$ cat src/rtl/rename_reg_file.sv
// Rename-aware architectural register file.
// Each register holds a value, a busy flag and the ROB tag of its pending
// producer. Reads are combinational with a same-cycle commit bypass; rename,
// commit and flush all take effect on the next rising edge while rdy is high.
module rename_reg_file #(
    parameter int XLEN  = 32,
    parameter int NREG  = 32,
    parameter int TAG_W = 4
) (
    input  logic                      clk,
    input  logic                      rst,
    input  logic                      rdy,
    input  logic [$clog2(NREG)-1:0]   rs1,
    input  logic [$clog2(NREG)-1:0]   rs2,
    output logic                      rs1_ready,
    output logic [XLEN-1:0]           rs1_val,
    output logic [TAG_W-1:0]          rs1_tag,
    output logic                      rs2_ready,
    output logic [XLEN-1:0]           rs2_val,
    output logic [TAG_W-1:0]          rs2_tag,
    input  logic                      ren_en,
    input  logic [$clog2(NREG)-1:0]   ren_rd,
    input  logic [TAG_W-1:0]          ren_tag,
    input  logic                      cmt_en,
    input  logic [$clog2(NREG)-1:0]   cmt_rd,
    input  logic [TAG_W-1:0]          cmt_tag,
    input  logic [XLEN-1:0]           cmt_val,
    input  logic                      flush,
    output logic [$clog2(NREG):0]     busy_cnt
);

    localparam int AW = $clog2(NREG);

    logic [XLEN-1:0]  val_r [NREG];
    logic [TAG_W-1:0] tag_r [NREG];
    logic [NREG-1:0]  busy_r;
    logic [NREG-1:0]  busy_nxt;

    logic cmt_live;
    logic ren_live;

    // x0 is hardwired, so rename/commit aimed at it are discarded up front.
    assign cmt_live = cmt_en && (cmt_rd != '0);
    assign ren_live = ren_en && (ren_rd != '0) && !flush;

    // Read one port: x0 constant, commit bypass on tag match, else stored state.
    function automatic logic [XLEN+TAG_W:0] read_port(input logic [AW-1:0] rs);
        logic hit;
        hit = cmt_en && (cmt_rd == rs) && busy_r[rs] && (tag_r[rs] == cmt_tag);
        if (rs == '0)
            read_port = {1'b1, {XLEN{1'b0}}, {TAG_W{1'b0}}};
        else if (hit)
            read_port = {1'b1, cmt_val, tag_r[rs]};
        else
            read_port = {~busy_r[rs], val_r[rs], tag_r[rs]};
    endfunction

    // Number of set bits in the busy vector.
    function automatic logic [AW:0] popcount(input logic [NREG-1:0] v);
        popcount = '0;
        for (int i = 0; i < NREG; i++)
            popcount = popcount + {{AW{1'b0}}, v[i]};
    endfunction

    // Combinational operand reads for both ports.
    always_comb begin
        {rs1_ready, rs1_val, rs1_tag} = read_port(rs1);
        {rs2_ready, rs2_val, rs2_tag} = read_port(rs2);
    end

    // Next busy vector: flush clears everything, commit clears on tag match,
    // and rename is applied last so it wins over a same-register commit.
    always_comb begin
        busy_nxt = busy_r;
        if (flush) begin
            busy_nxt = '0;
        end else begin
            if (cmt_live && (tag_r[cmt_rd] == cmt_tag))
                busy_nxt[cmt_rd] = 1'b0;
            if (ren_live)
                busy_nxt[ren_rd] = 1'b1;
        end
    end

    // State update: reset dominates; rdy low freezes everything else.
    always_ff @(posedge clk) begin
        if (!rst) begin
            busy_r   <= '0;
            busy_cnt <= '0;
            for (int i = 0; i < NREG; i++) begin
                val_r[i] <= '0;
                tag_r[i] <= '0;
            end
        end else if (rdy) begin
            busy_r   <= busy_nxt;
            busy_cnt <= popcount(busy_nxt);
            if (cmt_live)
                val_r[cmt_rd] <= cmt_val;
            if (ren_live)
                tag_r[ren_rd] <= ren_tag;
        end
    end

endmodule

$ cat config.mk
export PLATFORM = asap7
export DESIGN_NAME = rename_reg_file
export DESIGN_NICKNAME = d
export VERILOG_FILES = /design/src/rtl/rename_reg_file.sv
export SDC_FILE = /design/constraint.sdc
export NUM_CORES = 2
export LEC_CHECK = 0
export BUFFER_PORTS_ARGS = -buffer_cell BUFx2_ASAP7_75t_R
export CAP_MARGIN = 10
export CORE_UTILIZATION = 35
export CORNER = TC
export DETAILED_ROUTE_END_ITERATION = 6
export PLACE_DENSITY_LB_ADDON = 0.3
export SYNTH_ARGS = -nofsm -noshare
export SYNTH_HDL_FRONTEND = slang
export SYNTH_SLANG_ARGS = --single-unit
$ cat constraint.sdc
# times in ps, capacitances in fF
create_clock -name clk -period 3710 [get_ports clk]
set_input_delay 742 -clock clk [delete_from_list [all_inputs] [get_ports clk]]
set_output_delay 742 -clock clk [all_outputs]
set_load 0.5 [all_outputs]
* Word-level counts from Yosys, hierarchy flattened *
Memory sizes are Yosys's and may differ from the RTL's.
Cells that the tools add are included.

operators by class
  order comparisons = 6
  equality and inequality tests = 5
  $add $sub $neg = 31
  bitwise gates (word level) = 5
  multiplexer cells = 31
  reduce and logical (&&, ||, !) cells = 19

operator list
  kind                                                               count
  two-way mux 32 bit                                                 5
  adder 6 x 1 -> 6 bit                                               26
  two-way mux 37 bit                                                 4
  bitwise AND 32 bit                                                 1
  NOT 32 bit                                                         1
  bitwise OR 32 bit                                                  1
  OR reduction 32 bit                                                1
  < comparator 5 x 6 -> 1 bit, second input constant                 4
  two-way mux 1 bit                                                  15
  equality test 4 bit                                                3
  logical AND 1 bit                                                  12
  binary-select mux 1 bit (select 5 bit)                             2
  demux 1 bit (select 5 bit)                                         2
  equality test 5 bit                                                2
  greater-or-equal comparator 5 x 1 -> 1 bit, second input constant  2
  logical NOT 5 bit                                                  2
  two-way mux 5 bit                                                  2
  nonzero test 5 bit                                                 2
  adder 5 x 1 -> 6 bit                                               1
  adder 4 x 1 -> 5 bit                                               1
  adder 3 x 1 -> 4 bit                                               1
  two-way mux 4 bit                                                  1
  OR reduction 4 bit                                                 1
  adder 2 x 1 -> 3 bit                                               1
  other kinds (3)                                                    4

word-level totals
  register bits after elaboration = 38
  output and inout port bits = 80
  input port bits = 66
  logic and storage cells = 101
  RAM bits = 1152
  memories kept = 2

memory list
  memory  words  bits a word  read ports  clocked after memory_dff  wr ports  RTL line  RTL
  val_r   32     32           2           0                         32        34        logic [XLEN-1:0] val_r [NREG];
  tag_r   32     4            3           0                         32        35        logic [TAG_W-1:0] tag_r [NREG];

* Depth between registers and ports, before layout *
  depth in word-level cells = 42
  gate-level depth with buffers = 32
  gate-level depth less buffers = 29

* Worst setup path before layout *
No wires, ideal clock.

  path kind = input-to-output
  from = input port rs1[1]
  to = output port rs1_val[23]
  required time = 2968.0 ps
  stages = 15
  path slack = 1811.3 ps
  data arrival time = 1156.7 ps
  path buffers = 4
  cell sequence = BUFx3 > INVx1 > BUFx2 > OA211x2 > OR3x1 > AND3x1 > OR4x1 > NAND2x1 > XNOR2x2 > OR4x1 > OR4x1 > BUFx3 > BUFx3 > OA211x2 > OA21x2

on the way
  longest elaborated chain between the ends = 6
  elaborated cells on any way between the ends = 12
  classes of those cells = 2 x eq/ne; 4 x mux; 4 x reduce/logical; 2 x memory

RTL lines
  item                                                              RTL line  RTL
  from (decl)                                                       13        input logic [$clog2(NREG)-1:0] rs1,
  branches (longest 5 deep; another with memory read (32 x 4 bit))  n/a
  two-way mux 37 bit *                                              50        if (rs == '0)
  to (decl)                                                         16        output logic [XLEN-1:0] rs1_val,

Mark *: on every way between the ends. The select of a mux whose other input is x is not followed.

* Worst setup path after layout *
  from = input port rs1[1]
  to = output port rs1_val[28]

Same word-level chain as after synthesis.

==> summary.txt <==
Outcome
  • Run status: complete, but fails checks
  • Failing checks: max-slew violations

Power
  • Comb power frac: 16.1%
  • Switching share of power: a little over a quarter
  • Reg power frac: around 42%
  • Clock share of power: ~42%
  • Maximum vdd drop: roughly 0.00054 V
  • Lkg Pwr: 1.01 uW
  • Psw: 234 uW
  • Total Power: roughly 900 uW
  • Pwr Density: a little over 800 mW/mm2
  • Int Pwr: 647 uW

Finish
  • Multi-input gate area: 606 um2
  • NumNets Final: between 8000 and 9000
  • ANT cells: 0
  • Core Util, Final: about 35%
  • Fillcell total: 13900
  • Layout area overhead: 0.750%
  • Layout cell share with drive strength beyond 1: 22.3%
  • Seq. cell area: 337 um2

Floorplanning
  • Num rows: 203
  • Die Wd: 56.9 um
  • Die area: between 0.003 and 0.004 mm2
  • Initial core utilization: 35.1%
  • DIE HEIGHT: ~57 um
  • Number of placed I/O pins: 146
  • Core ar.: between 0.003 and 0.004 mm2

Yosys
  • Post-synthesis sequential area ratio: 31.9%
  • Ys async rst share: 0%
  • Synth warn: 1
  • Synth top area share: 31.9%
  • Post-Synthesis Cells: 9247
  • Synth cell types: 43
  • Synth top area cells: DFFHQNx1 (32%), OA211x2 (13%), NAND2x1 (10%)
  • Synth Net Count: roughly 9300
  • Yosys top cell by area: DFFHQNx1
  • Synth Flop Type: DFFHQNx1
  • Post-synthesis instance area: 0.00106 mm2
  • Synthesized area per cell: 0.114 um2
  • FF+latch count, synth: approximately 1200

Min path
  • Hold/Removal Path Class: flip-flop to flip-flop
  • Hold depth: 2

Placed design
  • Detail Placement HPWL: 22.2 mm
  • Routability cong.: 0.599
  • Port buffer count: 145

Critical path
  • Crit end category: output pin
  • CP cell instances: BUFx8 > INVx2 > BUFx3 > OA211x2 > OR3x1 > AND3x1 > OR4x1 > NAND2x1 > XNOR2x2 > OR4x1 > OR4x1 > BUFx3 > OA211x2 > OA21x2 > BUFx2
  • Worst path depth: 15
  • Worst path top cell family by delay: buffers and inverters
  • Req. time, crit path: ~3000 ps
  • Slowest-stage cell, CP: INVx2
  • Cell mode on critical path: OR4x1
  • Buffers and inverters on the worst path: 5
  • Worst R2R Setup Slack: ~2600 ps
  • Crit path DAT: 1689 ps
  • Crit Path Category: input port to output pin
  • Critical Path Start Type: input port
  • Critical path fanouts, max: 95
  • CP peak stage delay: roughly 130 ps
  • Worst R2R Path Depth: 29

CTS
  • Clock buffer depth: 3
  • Total CTS buffers: 67
  • Post-CTS sizing: 0
  • Root buf cell: BUFx16f
  • Clock sink total: 1154
  • CTS HTree Levels: 3
  • CTS tree: done
  • Hold buffer count at CTS: 0
  • Clock slew at reported path FFs: 17 ps
  • Worst skew pair latency: 108 ps
  • # Post-CTS Setup Buffers: 0

STA
  • Achievable Freq: 411 MHz
  • Period minus WS final: 2431 ps
  • Final setup fails: 0
  • Worst Tran Pin Value: 344 ps
  • Slew Limit Fails: slightly below 80
  • RSZ-0062 raised after global routing: no
  • Worst Skew: 10.1 ps
  • Max_slew headroom: -7.60%
  • Final worst-path cycle share: approximately 66%
  • Final hold violation count: 0
  • Post-Route Setup TNS: 0 ps

Route
  • # DRC: 0
  • Drt pass-1 iters: 7
  • Max Used Layer: M7
  • Iter 0 DRT Violations: 3205
  • Routed WL: ~40 mm
  • Routed Antenna Nets: 0
  • Routed M2 length: 13.5 mm
  • Vias per cell: 10.1
  • Routed via count: about 93000
  • WL M4: 7.15 mm
  • Routed len/inst: around 4.4 um
  • Routed wl M3: 18.9 mm

GRT
  • Vias in the first global route: around 75000
  • Largest net degree at the start of global routing: 131
  • Global route overflow: 0
  • Total Routing Usage GR: between 10% and 20%
  • First-pass GRT wire length: 54.4 mm

Job
  • Max-Cap Viols: 0
registers in the layout (all words and copies together), names as in the netlist:
register / cells
val_r: 992
busy_cnt: 6
busy_r: 32
tag_r: 124
worst reg2reg max path, delay by kind of cell (launching register included):
| family | cells | stage delay [ps] |
|---|---|---|
| fa+ha+maj | 8 | 423 |
| simple gates | 6 | 216 |
| compound gates | 7 | 213 |
| buf+inv | 6 | 130 |
| flops | 1 | 77 |
| xor+xnor | 2 | 75 |
power groups by stage:
stage                     sequential, uW  combinational [uW]  clock (uW)
final                                374                 142         366
after global routing                 373                 145         376
after CTS                            375                 138         365
after detailed placement             387                 137           0
after global placement               387                 137           0
after floorplan                      387                 112           0
layout by cell type, fill, tap and decap left out, types with 7 or more instances in the layout:
| cell | count |
|---|---|
| AOI21x1 | 37 |
| BUFx10 | 12 |
| OR3x1 | 819 |
| BUFx6f | 23 |
| OA211x2 | 1205 |
| OAI21x1 | 385 |
| FAx1 | 24 |
| OR2x2 | 38 |
| NOR2x1 | 133 |
| BUFx4f | 10 |
| DFFHQNx1 | 1154 |
| AOI211x1 | 15 |
| AO21x1 | 1018 |
| XOR2x2 | 8 |
| BUFx2 | 146 |
| XNOR2x2 | 15 |
| BUFx3 | 120 |
| AND2x2 | 58 |
| AO221x1 | 37 |
| AND3x1 | 943 |
| OA21x2 | 169 |
| INVx1 | 869 |
| BUFx24 | 74 |
| OR4x1 | 52 |
| AO32x1 | 14 |
| INVx3 | 9 |
| AND4x1 | 11 |
| NAND2x1 | 1216 |
| OR5x1 | 7 |
| INVx5 | 7 |
metrics by stage:
step,hold slack [ps],cell area [um2],std cells,setup slack (ps)
after CTS,71.5,1060,9284,1386
after global placement,70.6,1020,9164,1398
final,70.9,1060,9285,1279
after floorplan,69.4,1060,9247,1811
after detailed placement,70.8,1020,9164,1388
after global routing,71.9,1060,9285,1275
cell type report:
cell class,instances,area share (%)
clock buffers,103,3.38
inverters,882,3.66
clock inverters,17,0.237
multi-input cells,6230,57.0
well taps,611,1.68
flip-flops and latches,1154,31.6
repair buffers,288,2.42
per-layer routing:
layer	global-route usage [%]	vias up
M7	0	-
M1	-	30800
M2	32.8	52000
M3	28.5	9846
M6	0.156	2
M4	6.11	799
M5	3.07	20
worst paths after layout:
| path | startpoint | endpoint |
|---|---|---|
| worst max-delay path | rs1[1] | rs1_val[28] |
| worst max register to register | tag_r[31][2] | busy_cnt[3] |
| worst min-delay path | val_r[23][2] | val_r[23][2] |
| worst min register to register | val_r[23][2] | val_r[23][2] |
synthesized netlist by cell type, types with 14 or more instances:
cell,count
BUFx2,915
NOR2x1,133
INVx1,879
AOI21x1,37
AND2x2,58
DFFHQNx1,1154
OA211x2,1205
AO221x1,37
OR4x1,52
NAND2x1,1216
AOI211x1,15
XNOR2x2,15
FAx1,24
OA21x2,169
OAI21x1,385
OR2x2,38
AO32x1,14
AND3x1,943
OR3x1,819
BUFx3,41
AO21x1,1018
kinds of logic after synthesis:
| kind of cell | count (synthesis) | share of synthesized area, % |
|---|---|---|
| and+or+nand+nor | 3287 | 27.4 |
| AOI/OAI and AO/OA | 2892 | 29.1 |
| buffers and inverters | 1863 | 10.7 |
| DFF | 1154 | 31.9 |
| adders and majority gates | 27 | 0.501 |
| xor gates and xnor gates | 24 | 0.366 |
Power figures use the tool's default switching activity.
